## src/rtl/alu_pkg.sv

```systemverilog
// Shared ALUCtrl opcode constants and the multiply/divide FSM state encoding.
package alu_pkg;
  localparam logic [4:0] ALU_AND  = 5'h00;
  localparam logic [4:0] ALU_OR   = 5'h01;
  localparam logic [4:0] ALU_ADD  = 5'h02;
  localparam logic [4:0] ALU_SLL  = 5'h03;
  localparam logic [4:0] ALU_SRL  = 5'h04;
  localparam logic [4:0] ALU_SUB  = 5'h06;
  localparam logic [4:0] ALU_SLT  = 5'h07;
  localparam logic [4:0] ALU_ADDU = 5'h08;
  localparam logic [4:0] ALU_SUBU = 5'h09;
  localparam logic [4:0] ALU_XOR  = 5'h0A;
  localparam logic [4:0] ALU_SLTU = 5'h0B;
  localparam logic [4:0] ALU_NOR  = 5'h0C;
  localparam logic [4:0] ALU_SRA  = 5'h0D;
  localparam logic [4:0] ALU_LUI  = 5'h0E;
  localparam logic [4:0] ALU_MULT  = 5'h10;
  localparam logic [4:0] ALU_MULTU = 5'h11;
  localparam logic [4:0] ALU_DIV   = 5'h12;
  localparam logic [4:0] ALU_DIVU  = 5'h13;
  localparam logic [4:0] ALU_MFHI  = 5'h14;
  localparam logic [4:0] ALU_MFLO  = 5'h15;

  typedef enum logic [1:0] {
    ST_IDLE = 2'd0,
    ST_RUN  = 2'd1,
    ST_DONE = 2'd2
  } state_t;
endpackage

```

## src/rtl/alu_mdu_core.sv

```systemverilog
// Iterative multiply/divide unit with the HI/LO registers.
// One result bit per cycle: shift-add multiply, restoring divide, both on
// operand magnitudes with a sign fix-up applied as HI/LO are written.
// Ports: i_clk, i_rst (async active-high), i_start, i_op (ALUCtrl),
//        i_a/i_b operands; o_hi/o_lo, o_busy (RUN), o_done (DONE),
//        o_divzero (with o_done when divisor was zero).
// Config: ALU_MDU_DIV_EN enables DIV/DIVU; otherwise they never launch.
module alu_mdu_core import alu_pkg::*; #(
  parameter int WIDTH = 32
) (
  input  logic             i_clk,
  input  logic             i_rst,
  input  logic             i_start,
  input  logic [4:0]       i_op,
  input  logic [WIDTH-1:0] i_a,
  input  logic [WIDTH-1:0] i_b,
  output logic [WIDTH-1:0] o_hi,
  output logic [WIDTH-1:0] o_lo,
  output logic             o_busy,
  output logic             o_done,
  output logic             o_divzero
);
  localparam int CW = $clog2(WIDTH);

  state_t           r_state, w_next;
  logic [CW-1:0]    r_cnt;
  logic             r_div, r_neg_q, r_neg_r, r_bzero, r_divz;
  logic [WIDTH-1:0] r_dvd, r_opb, r_acc_lo, r_hi, r_lo;
  logic [WIDTH:0]   r_acc_hi;   // mul: upper product half; div: partial remainder

  logic             w_div_ok, w_launch, w_signed, w_a_neg, w_b_neg, w_last, w_ge;
  logic [WIDTH-1:0] w_acc_lo_n, w_fin_hi, w_fin_lo;
  logic [WIDTH:0]   w_acc_hi_n, w_sum, w_sh;
  logic [2*WIDTH-1:0] w_prod;

`ifdef ALU_MDU_DIV_EN
  assign w_div_ok = (i_op == ALU_DIV) || (i_op == ALU_DIVU);
`else
  assign w_div_ok = 1'b0;
`endif

  assign w_launch = i_start && (r_state != ST_RUN) &&
                    ((i_op == ALU_MULT) || (i_op == ALU_MULTU) || w_div_ok);
  assign w_signed = (i_op == ALU_MULT) || (i_op == ALU_DIV);
  assign w_a_neg  = w_signed & i_a[WIDTH-1];
  assign w_b_neg  = w_signed & i_b[WIDTH-1];
  assign w_last   = (r_cnt == CW'(WIDTH - 1));

  // one iteration step and the signed fix-up of the final step
  always_comb begin
    w_sum = r_acc_hi + (r_acc_lo[0] ? {1'b0, r_opb} : '0);
    w_sh  = {r_acc_hi[WIDTH-1:0], r_acc_lo[WIDTH-1]};
    w_ge  = (w_sh >= {1'b0, r_opb});
    if (r_div) begin
      w_acc_hi_n = w_ge ? (w_sh - {1'b0, r_opb}) : w_sh;
      w_acc_lo_n = {r_acc_lo[WIDTH-2:0], w_ge};
    end else begin
      w_acc_hi_n = {1'b0, w_sum[WIDTH:1]};
      w_acc_lo_n = {w_sum[0], r_acc_lo[WIDTH-1:1]};
    end
    w_prod = {w_acc_hi_n[WIDTH-1:0], w_acc_lo_n};
    if (r_neg_q) w_prod = -w_prod;
    if (!r_div) begin
      {w_fin_hi, w_fin_lo} = w_prod;
    end else if (r_bzero) begin
      w_fin_lo = '1;
      w_fin_hi = r_dvd;
    end else begin
      w_fin_lo = r_neg_q ? -w_acc_lo_n : w_acc_lo_n;
      w_fin_hi = r_neg_r ? -w_acc_hi_n[WIDTH-1:0] : w_acc_hi_n[WIDTH-1:0];
    end
  end

  always_ff @(posedge i_clk or posedge i_rst) begin
    if (i_rst) r_state <= ST_IDLE;
    else       r_state <= w_next;
  end

  always_comb begin
    w_next = r_state;
    case (r_state)
      ST_IDLE: if (w_launch) w_next = ST_RUN;
      ST_RUN:  if (w_last)   w_next = ST_DONE;
      ST_DONE: w_next = w_launch ? ST_RUN : ST_IDLE;
      default: w_next = ST_IDLE;
    endcase
  end

  always_ff @(posedge i_clk or posedge i_rst) begin
    if (i_rst) begin
      r_cnt    <= '0;
      r_div    <= 1'b0;
      r_neg_q  <= 1'b0;
      r_neg_r  <= 1'b0;
      r_bzero  <= 1'b0;
      r_divz   <= 1'b0;
      r_dvd    <= '0;
      r_opb    <= '0;
      r_acc_hi <= '0;
      r_acc_lo <= '0;
      r_hi     <= '0;
      r_lo     <= '0;
    end else begin
      r_divz <= (r_state == ST_RUN) && w_last && r_div && r_bzero;
      if (w_launch) begin
        r_cnt    <= '0;
        r_div    <= w_div_ok;
        r_neg_q  <= w_a_neg ^ w_b_neg;
        r_neg_r  <= w_a_neg;
        r_bzero  <= (i_b == '0);
        r_dvd    <= i_a;
        r_opb    <= w_b_neg ? -i_b : i_b;
        r_acc_hi <= '0;
        r_acc_lo <= w_a_neg ? -i_a : i_a;
      end else if (r_state == ST_RUN) begin
        r_cnt    <= r_cnt + CW'(1);
        r_acc_hi <= w_acc_hi_n;
        r_acc_lo <= w_acc_lo_n;
        if (w_last) begin
          r_hi <= w_fin_hi;
          r_lo <= w_fin_lo;
        end
      end
    end
  end

  assign o_hi      = r_hi;
  assign o_lo      = r_lo;
  assign o_busy    = (r_state == ST_RUN);
  assign o_done    = (r_state == ST_DONE);
  assign o_divzero = r_divz;
endmodule

```

## src/rtl/alu_mdu.sv

```systemverilog
// ALU with an attached iterative multiply/divide unit.
// Single-cycle ops are purely combinational on BusW/Zero/Overflow; MD ops
// run in alu_mdu_core and are read back with MFHI/MFLO.
// Ports: CLK, Reset (async active-high), BusA, BusB, ALUCtrl, Start;
//        BusW, Zero, Overflow, Busy, Done, DivZero, Stall.
// Config: ALU_MDU_DIV_EN enables DIV/DIVU (otherwise codes 12h/13h unused).
module alu_mdu import alu_pkg::*; #(
  parameter int WIDTH = 32
) (
  input  logic             CLK,
  input  logic             Reset,
  input  logic [WIDTH-1:0] BusA,
  input  logic [WIDTH-1:0] BusB,
  input  logic [4:0]       ALUCtrl,
  input  logic             Start,
  output logic [WIDTH-1:0] BusW,
  output logic             Zero,
  output logic             Overflow,
  output logic             Busy,
  output logic             Done,
  output logic             DivZero,
  output logic             Stall
);
  logic [WIDTH-1:0] w_hi, w_lo, w_sum, w_diff, w_res;
  logic [4:0]       w_shamt;
  logic             w_ovf;

  alu_mdu_core #(.WIDTH(WIDTH)) u_core (
    .i_clk(CLK), .i_rst(Reset), .i_start(Start), .i_op(ALUCtrl),
    .i_a(BusA), .i_b(BusB), .o_hi(w_hi), .o_lo(w_lo),
    .o_busy(Busy), .o_done(Done), .o_divzero(DivZero)
  );

  assign w_shamt = BusA[4:0];
  assign w_sum   = BusA + BusB;
  assign w_diff  = BusA - BusB;

  // MD launch codes and unused codes fall through to zero
  always_comb begin
    w_res = '0;
    w_ovf = 1'b0;
    case (ALUCtrl)
      ALU_AND:  w_res = BusA & BusB;
      ALU_OR:   w_res = BusA | BusB;
      ALU_ADD: begin
        w_res = w_sum;
        w_ovf = (BusA[WIDTH-1] == BusB[WIDTH-1]) && (w_sum[WIDTH-1] != BusA[WIDTH-1]);
      end
      ALU_SUB: begin
        w_res = w_diff;
        w_ovf = (BusA[WIDTH-1] != BusB[WIDTH-1]) && (w_diff[WIDTH-1] != BusA[WIDTH-1]);
      end
      ALU_ADDU: w_res = w_sum;
      ALU_SUBU: w_res = w_diff;
      ALU_SLL:  w_res = BusB << w_shamt;
      ALU_SRL:  w_res = BusB >> w_shamt;
      ALU_SRA:  w_res = $signed(BusB) >>> w_shamt;
      ALU_SLT:  w_res = {{(WIDTH-1){1'b0}}, ($signed(BusA) < $signed(BusB))};
      ALU_SLTU: w_res = {{(WIDTH-1){1'b0}}, (BusA < BusB)};
      ALU_XOR:  w_res = BusA ^ BusB;
      ALU_NOR:  w_res = ~(BusA | BusB);
      ALU_LUI:  w_res = BusB << 16;
      ALU_MFHI: w_res = w_hi;
      ALU_MFLO: w_res = w_lo;
      default:  w_res = '0;
    endcase
  end

  assign BusW     = w_res;
  assign Zero     = (w_res == '0);
  assign Overflow = w_ovf;
  assign Stall    = Busy && ((ALUCtrl == ALU_MFHI) || (ALUCtrl == ALU_MFLO));
endmodule

```

## config.mk

```make
export PLATFORM = ihp-sg13g2
export DESIGN_NAME = alu_mdu
export DESIGN_NICKNAME = d
export VERILOG_FILES = /design/src/rtl/alu_pkg.sv /design/src/rtl/alu_mdu_core.sv /design/src/rtl/alu_mdu.sv
export SDC_FILE = /design/constraint.sdc
export NUM_CORES = 1
export LEC_CHECK = 0
export ABC_CLOCK_PERIOD_IN_PS = 6200
export BUFFER_PORTS_ARGS = -buffer_cell sg13g2_buf_4
export CAP_MARGIN = 10
export CORE_MARGIN = 22
export CORE_UTILIZATION = 41
export CTS_CLUSTER_SIZE = 4
export DETAILED_ROUTE_END_ITERATION = 8
export PLACE_DENSITY = 0.57
export SLEW_MARGIN = 20
export SYNTH_ARGS = -nofsm -noshare
export SYNTH_HDL_FRONTEND = slang
export SYNTH_SLANG_ARGS = --single-unit
```

## constraint.sdc

```tcl
create_clock -name CLK -period 6.2 [get_ports CLK]
set_input_delay 0.93 -clock CLK [delete_from_list [all_inputs] [get_ports CLK]]
set_output_delay 0.93 -clock CLK [all_outputs]
set_load 0.02 [all_outputs]
```

==> flow_summary.ini, run 1 <==
[sta]
finalSetupTns_ns = 0
final_max_slew_viol_count = 0
hold_violations = 0
setup_violations = 0
drv_fanout = 1
tightest_slew_ns = 1.24
finClkSkew_ns = 0.0336
min_period_ns = 5.47
rsz0062_at_grt = false
slew_headroom_pct = 50.7
fmax_mhz = 183
timing.final.crit_share_pct = 88.2

[global_route]
metal4_usage_pct = 1.26
grt_max_degree = 17
grt_pass1_wl_mm = 182
metal3_usage_pct = 21.0
grt-busiest-layer = Metal2
grt_pass1_vias = 23800
use_metal2_pct = 28.7
grt_antenna_before_repair = 0
overflow = 0
grt_usage_pct = 12.6

[critical_path]
endpoint_kind = output pin
arrival_ns = 4.54
cp_data_required_time_ns = 5.27
cp-start-kind = input port
worstSetupPathType = input port to output pin
critPathMaxFanout = 7

[placed_design]
io_buffers = 108
dp.final_hpwl_mm = 104
gp_congestion = 0.624
dp.cells = 3316

[synth]
yosysMostFrequentCell = o21ai_1
ys_types = 38
synth_top_cells_by_area = dfrbpq_1 21%, o21ai_1 10%, nand2_1 7.9%, buf_1 7.4%, mux2_1 5.9%
ys_seq_area_share_pct = 20.7
synth_nets = 3392
synth-seq-cells = 168
syn-cell-area_mm2 = 0.0398
synth_common_cells = 446 x o21ai_1, 432 x nand2_1, 408 x buf_1, 255 x nor2_1, 191 x a21oi_1
syn_inst = 3320
netlist.area_leader.share_pct = 20.7
syn_avg_cell_area_um2 = 12.0
ys.flop_type = dfrbpq_1
synth_top_area_cell = dfrbpq_1
yosys_warnings = 1

[detailed_routing]
avgRoutedWirePerCell_um = 36.9
num_vias = 24800
wl_mm = 124
drc = 0
ant_nets = 0
vias_per_cell = 7.36
drtIter0Drc = 2134
first_pass_iters = 5

[clock_network]
cts_resized = 0
cts_setup_buffers = 0
cts_root_buf = buf_16
cts_tree = built
cts_hold_buf = 0
cts_buffers = 49
htree_levels = 5
clock_sinks = 168
cts_max_path_buffers = 3
cts.reportedPaths.clkPinSlew_ns = 0.02
clk_latency_ns = 0.32

[status]
violations = fanout limit
outcome = complete, but fails checks

[pwr]
powerDensity_mw_per_mm2 = 145
cellLeakagePower_nw = 3560
irDropWorstVdd_mv = 6.05

[layout]
fin_nets = 3439
area_delta_synth_final_pct = 6.88
drive_above_1_share_pct = 5.01
antenna_cells = 0
n_fill_cell = 6106
final_cells = 3373

[floorplanning]
dieArea_mm2 = 0.126
tapCellCount = 0
coreArea_mm2 = 0.0964
die_w_um = 356
start_util_pct = 41.3
rows = 82
die_h_um = 356
ios = 110

[hold_path]
holdCritPathClass = flip-flop to flip-flop

[run]
max_cap_viol_count = 0
==> layout make-up <==
cell class | instances | area [um2] | area share [%]
clock buffers | 49 | 2220 | 5.22
repair buffers | 461 | 4130 | 9.71
flip-flops and latches | 168 | 8230 | 19.3
tie cells | 1 | 7.26 | 0.0171
clock inverters | 8 | 43.5 | 0.102
inverters | 98 | 535 | 1.26
multi-input cells | 2588 | 27400 | 64.3
==> report_power, final <==
part	switching, mW	internal, mW	total [mW]
Sequential	0.265	1.96	2.23
Clock	0.439	1.15	1.59
Combinational	1.43	0.901	2.34
Total	2.14	4.01	6.15
==> worst paths after layout <==
| check | start | to | slack (ns) | cells past startpoint |
|---|---|---|---|---|
| max | BusA[0] | Zero | 0.73 | 20 |
| min | u_core.r_opb[13] | u_core.r_opb[13] | 0.28 | 2 |
| max reg2reg | u_core.r_acc_lo[1] | u_core.o_hi[30] | 1.47 | 19 |
| min reg2reg | u_core.r_opb[13] | u_core.r_opb[13] | 0.28 | 2 |
| max in group asynchronous | Reset | u_core.r_acc_lo[11] | 3.64 | 8 |
| min in group asynchronous | Reset | u_core.r_acc_hi[18] | 1.03 | 2 |
==> registers in the layout (all words and copies together) (netlist names) <==
| signal | flops |
|---|---|
| u_core.r_state | 2 |
| u_core.r_cnt | 5 |
| u_core.r_acc_lo | 32 |
| u_core.r_neg_q | 1 |
| u_core.o_hi | 32 |
| u_core.r_opb | 32 |
| u_core.r_acc_hi | 32 |
| u_core.o_lo | 32 |
==> worst max-delay path, cell delays in order <==
cell      delay [ns]
buf_4           0.09
nand2b_1        0.13
a221oi_1        0.11
o21ai_1         0.19
a221oi_1        0.12
nor2_1          0.35
a21o_1          0.26
a21o_1          0.25
a221oi_1        0.14
or4_1           0.31
o21ai_1         0.12
a22oi_1         0.16
a21o_1          0.16
o21ai_1         0.07
o21ai_1         0.19
mux2_1          0.17
a221oi_1        0.16
o21ai_1         0.24
nor4_1          0.22
buf_4           0.16
==> per-layer routing <==
| layer | share of wire (%) | up-vias | routed length [um] |
|---|---|---|---|
| Metal3 | 47 | 1281 | 58000 |
| Metal2 | 44 | 11800 | 54800 |
| Metal5 | 0.56 | - | 693 |
| Metal4 | 8.8 | 49 | 10900 |
| Metal1 | - | 11700 | - |
==> placed cells by master (no fill, tap or decap), types with 48 or more instances in the layout <==
master,count
and2_1,69
or2_1,48
mux2_1,130
nor3_1,87
a21oi_1,191
inv_1,105
xnor2_1,142
buf_4,108
o21ai_1,446
nand2_1,432
nand4_1,52
a21o_1,53
buf_1,352
buf_16,49
a22oi_1,117
xor2_1,88
nor2_1,255
dfrbpq_1,168
nand2b_1,62
nand3_1,124
nor2b_1,58
a221oi_1,58
==> kinds of logic (layout without fill, tap and decap cells) <==
| kind of cell | count (synthesis) | count (layout) | synth area share (%) |
|---|---|---|---|
| mux | 177 | 177 | 10.4 |
| compound gates | 865 | 865 | 21.5 |
| buf+inv | 563 | 616 | 10.5 |
| xor+xnor | 230 | 230 | 8.39 |
| other cells | 1 | 1 | 0.0182 |
| simple gates | 1316 | 1316 | 28.4 |
| flops | 168 | 168 | 20.7 |
==> metrics by stage <==
step	hold WS (ns)	total power, mW	cell area [um2]	worst slack, ns	util, %
final	0.282	6.15	42500	0.734	44.1
after detailed placement	0.275	4.53	40300	0.724	41.8
after CTS	0.281	6.13	42500	0.719	44.1
after global placement	0.274	4.47	40300	0.789	41.8
after floorplan	0.260	3.95	39800	1.05	-
after global routing	0.288	6.48	42500	0.375	44.1
Note: power is estimated with default switching activity, not from simulation.
==> run 2, diff against run 1 <==
==> constraint.sdc (replaced) <==
create_clock -name CLK -period 6.2 [get_ports CLK]
set_input_delay 0.93 -clock CLK [delete_from_list [all_inputs] [get_ports CLK]]
set_output_delay 0.93 -clock CLK [all_outputs]
set_load 0.005 [all_outputs]
==> run 2 against run 1 <==
  * The flow still finishes with violations (fanout limit)
  * Combinational power barely moved
  * Sequential share of layout area barely moved
  * Die area did not move
  * Via count rose by 0.68%
  * Critical path depth rose by 1
  * Clock skew fell by 0.016 ns
  * Sequential power barely moved
  * Maximum frequency fell by 4.0%
  * Worst hold slack got worse by 0.0040 ns
  * Register-to-register slack got worse by 0.08 ns
  * Critical path type unchanged
  * Critical endpoint unchanged
  * Largest power group unchanged
==> flow_summary.ini, run 2 (synthesis results as in run 1) <==
[status]
outcome = complete, but fails checks
violations = fanout limit

[critical_path]
cp_data_required_time_ns = 5.27
cp-start-kind = input port
arrival_ns = 4.76
critPathMaxFanout = 8
worstSetupPathType = input port to output pin
endpoint_kind = output pin

[detailed_routing]
ant_nets = 0
first_pass_iters = 4
num_vias = 25000
drtIter0Drc = 2129
wl_mm = 125
vias_per_cell = 7.40
avgRoutedWirePerCell_um = 37.0
drc = 0

[global_route]
grt_pass1_wl_mm = 181
grt_usage_pct = 12.5
grt_antenna_before_repair = 0
overflow = 0
grt_max_degree = 17
grt_pass1_vias = 23700

[layout]
fin_nets = 3442
layout_common_cells = 446 x o21ai_1, 432 x nand2_1, 355 x buf_1, 255 x nor2_1, 191 x a21oi_1
design_area_mm2 = 0.0426
final_cells = 3376
fin_util_pct = 44.2
antenna_cells = 0
area_delta_synth_final_pct = 6.94
drive_above_1_share_pct = 5.01
final_common_cell = o21ai_1

[pwr]
powerDensity_mw_per_mm2 = 144
internal-power_mw = 4.01
seq_power_share_pct = 36.1
p_sw_mw = 2.13
netSwitchingFraction_pct = 34.6
combPwrFrac_pct = 37.9
clkPwrFrac_pct = 26.0
irDropWorstVdd_mv = 3.38
cellLeakagePower_nw = 3550

[floorplanning]
ios = 110
die_h_um = 356
coreArea_mm2 = 0.0964
start_util_pct = 41.3
tapCellCount = 0
rows = 82
dieArea_mm2 = 0.126
die_w_um = 356

[sta]
slew_headroom_pct = 50.2
tightest_slew_ns = 1.25
hold_violations = 0
final_max_slew_viol_count = 0
min_period_ns = 5.69
finClkSkew_ns = 0.0176
fmax_mhz = 176
finalSetupTns_ns = 0
drv_fanout = 1
rsz0062_at_grt = false
setup_violations = 0
timing.final.crit_share_pct = 91.8

[clock_network]
cts_resized = 0
cts.reportedPaths.clkPinSlew_ns = 0.02
cts_buffers = 49
clock_sinks = 168
clk_latency_ns = 0.31
cts_hold_buf = 0
cts_max_path_buffers = 3
cts_tree = built
cts_root_buf = buf_16
cts_setup_buffers = 0
htree_levels = 5

[placed_design]
dp.cells = 3319
gp_congestion = 0.632
dp.final_hpwl_mm = 104
io_buffers = 108
placed_area_mm2 = 0.0403

[hold_path]
holdCritPathClass = flip-flop to flip-flop

[run]
max_cap_viol_count = 0
## run 2: cell types whose count changed in the layout (fill, tap and decap cells not counted)
cell,before,now
buf_1,352,355
## run 2: cell type report
cell class              count  area (um2)
clock buffers              49        2220
clock inverters             8        43.5
fillers                  6159       53800
inverters                  98         535
multi-input cells        2588       27400
flip-flops and latches    168        8230
tie cells                   1        7.26
repair buffers            464        4150
## run 2: worst max-delay path, cell delays in order
cell	delay (ns)
buf_4	0.07
buf_1	0.15
nor2b_1	0.16
a221oi_1	0.08
o21ai_1	0.19
a221oi_1	0.12
nor2_1	0.38
a21o_1	0.28
a21o_1	0.25
a221oi_1	0.13
or4_1	0.31
o21ai_1	0.12
a22oi_1	0.16
a21o_1	0.16
o21ai_1	0.07
o21ai_1	0.21
mux2_1	0.18
a221oi_1	0.16
o21ai_1	0.17
nor4_1	0.32
buf_4	0.18
## run 2: power by group through the flow
stage | combinational, mW | sequential, mW | clock (mW)
after floorplan | 1.90 | 2.03 | 0
after global placement | 2.23 | 2.22 | 0
after detailed placement | 2.27 | 2.23 | 0
after CTS | 2.29 | 2.22 | 1.60
after global routing | 2.53 | 2.26 | 1.65
final | 2.32 | 2.22 | 1.60
## run 2: worst paths after layout
check | from | endpoint | slack (ns) | cells past startpoint
min reg2reg | u_core.r_opb[21] | u_core.r_opb[21] | 0.28 | 2
max reg2reg | u_core.r_acc_lo[1] | u_core.o_hi[30] | 1.39 | 19
max in group asynchronous | Reset | u_core.r_acc_lo[19] | 3.79 | 8
min | u_core.r_opb[21] | u_core.r_opb[21] | 0.28 | 2
max | BusA[1] | Zero | 0.51 | 21
min in group asynchronous | Reset | u_core.o_hi[2] | 1.11 | 3
## run 2: metrics by stage
stage	hold WS [ns]	setup WS (ns)	power, mW
after floorplan	0.260	1.33	3.93
after global placement	0.272	0.673	4.45
after detailed placement	0.276	0.626	4.50
after CTS	0.283	0.617	6.11
after global routing	0.298	0.297	6.44
final	0.278	0.508	6.14
## run 2: metal layers
metal	track usage (%)	vias up	wire length [um]
Metal4	1.07	44	11000
Metal5	0.0780	-	613
Metal1	-	11700	-
Metal3	21.0	1316	58700
Metal2	28.6	11900	54700
==> run 3, diff against run 2 <==
--- a/config.mk
+++ b/config.mk
@@ -10,6 +10,7 @@
 export CAP_MARGIN = 10
 export CORE_MARGIN = 22
 export CORE_UTILIZATION = 41
+export CTS_BUF_LIST = sg13g2_buf_2 sg13g2_buf_4 sg13g2_buf_8
 export CTS_CLUSTER_SIZE = 4
 export DETAILED_ROUTE_END_ITERATION = 8
 export PLACE_DENSITY = 0.57
==> run 3 against run 2 <==
  * The flow still finishes with violations (fanout limit)
  * Worst setup slack got worse by 0.028 ns
  * Maximum frequency decreased by 0.48%
  * Non-clock buffer count stayed put
  * Sequential share of layout area rose by 0.50 points
  * Via count is 0.16% lower
  * Highest routed layer unchanged
==> flow_summary.ini, run 3 (synthesis results as in run 1) <==
[status]
outcome = complete, but fails checks
violations = fanout limit

[clock_network]
htree_levels = 5
cts_max_path_buffers = 3
clock_sinks = 168
cts_hold_buf = 0
cts_setup_buffers = 0
clk_latency_ns = 0.32
cts_buffers = 49
cts_root_buf = buf_8
cts.reportedPaths.clkPinSlew_ns = 0.02
cts_tree = built
cts_resized = 0

[pwr]
combPwrFrac_pct = 42.5
irDropWorstVdd_mv = 3.85
seq_power_share_pct = 40.6
p_sw_mw = 2.02
netSwitchingFraction_pct = 37.0
internal-power_mw = 3.44
cellLeakagePower_nw = 3580
clkPwrFrac_pct = 17.0
powerDensity_mw_per_mm2 = 132

[critical_path]
crit_slowest_cell = nor2_1
critical-path-top-delay-family = compound AO/OA/AOI/OAI gates
worstSetupPathType = input port to output pin
cp_data_required_time_ns = 5.27
worst-path-buf-inv = 3
endpoint_kind = output pin
slowest_delay_ns = 0.36
cp-start-kind = input port
crit_top_cell = o21ai_1
critPathMaxFanout = 8
critical_path.cell_chain = buf_4 > buf_1 > nor2b_1 > a221oi_1 > o21ai_1 > a221oi_1 > nor2_1 > a21o_1 > a21o_1 > a221oi_1 > or4_1 > o21ai_1 > a22oi_1 > a21o_1 > o21ai_1 > o21ai_1 > mux2_1 > a221oi_1 > o21ai_1 > nor4_1 > buf_4
arrival_ns = 4.79

[layout]
multi_input_area_mm2 = 0.0274
final_common_cell = o21ai_1
seqCellArea_mm2 = 0.00823
drive_above_1_share_pct = 5.01
fin_nets = 3442
area_delta_synth_final_pct = 4.26
n_fill_cell = 6237
layout_common_cells = 446 x o21ai_1, 432 x nand2_1, 355 x buf_1, 255 x nor2_1, 191 x a21oi_1
antenna_cells = 0

[floorplanning]
dieArea_mm2 = 0.126
rows = 82
tapCellCount = 0
coreArea_mm2 = 0.0964
ios = 110
die_w_um = 356
die_h_um = 356
start_util_pct = 41.3

[global_route]
grt_antenna_before_repair = 0
overflow = 0
grt_pass1_wl_mm = 181
grt_max_degree = 17
grt_pass1_vias = 23700
grt_usage_pct = 12.5

[detailed_routing]
num_vias = 25000
drc = 0
vias_per_cell = 7.39
drtIter0Drc = 2127
ant_nets = 0
wl_mm = 125
avgRoutedWirePerCell_um = 36.9
first_pass_iters = 5

[sta]
min_period_ns = 5.72
finClkSkew_ns = 0.0127
slew_headroom_pct = 50.2
rsz0062_at_grt = false
tightest_slew_ns = 1.25
hold_violations = 0
holdWs_ns = 0.278
final_max_slew_viol_count = 0
finalSetupTns_ns = 0
setup_violations = 0
fmax_mhz = 175
drv_fanout = 1
timing.final.crit_share_pct = 92.3

[placed_design]
io_buffers = 108
gp_congestion = 0.632
dp.final_hpwl_mm = 104

[hold_path]
holdCritPathClass = flip-flop to flip-flop

[run]
max_cap_viol_count = 0
[run 3: per-stage QoR]
step / instance area (um2) / worst slack (ns) / power (mW) / utilization, % / std cells
2_1_floorplan: 39800 / 1.33 / 3.93 / - / 3320
3_3_place_gp: 40300 / 0.673 / 4.45 / 41.8 / 3319
3_5_place_dp: 40300 / 0.626 / 4.50 / 41.8 / 3319
4_1_cts: 41500 / 0.617 / 5.43 / 43.0 / 3376
5_1_grt: 41500 / 0.297 / 5.77 / 43.0 / 3376
6_report: 41500 / 0.480 / 5.46 / 43.0 / 3376
[run 3: layout make-up]
class / count / share of cell area [%]
multi-input cells: 2588 / 66.0
flip-flops and latches: 168 / 19.8
repair buffers: 464 / 10.0
clock buffers: 49 / 2.78
inverters: 98 / 1.29
clock inverters: 8 / 0.105
tie cells: 1 / 0.0175
[run 3: metal layers]
metal	wire, um	vias up	GRT usage (%)
Metal5	581	-	0.0780
Metal4	11400	52	1.14
Metal3	58700	1385	21.1
Metal2	54000	11800	28.3
Metal1	-	11700	-
[run 3: power by group through the flow]
stage | registers, mW | logic [mW] | clock network [mW]
after CTS | 2.21 | 2.29 | 0.930
final | 2.22 | 2.32 | 0.927
after global placement | 2.22 | 2.23 | 0
after floorplan | 2.03 | 1.90 | 0
after detailed placement | 2.23 | 2.27 | 0
after global routing | 2.25 | 2.53 | 0.983
[run 3: worst min-delay path: cells and delay by family (launching register included)]
kind / cells / cell delay (ns)
flops: 1 / 0.17
compound gates: 1 / 0.04
simple gates: 1 / 0.03
[run 3: path summary, 6_finish.rpt]
check                                   start  cells after the start             endpoint  slack (ns)
max in group asynchronous               Reset                      8  u_core.r_acc_lo[21]        3.84
min in group asynchronous               Reset                      3  u_core.r_acc_hi[18]        1.09
max                                   BusA[1]                     21                 Zero        0.48
max reg2reg                u_core.r_acc_lo[1]                     19      u_core.o_hi[30]        1.42
min                          u_core.r_opb[21]                      2     u_core.r_opb[21]        0.28
min reg2reg                  u_core.r_opb[21]                      2     u_core.r_opb[21]        0.28
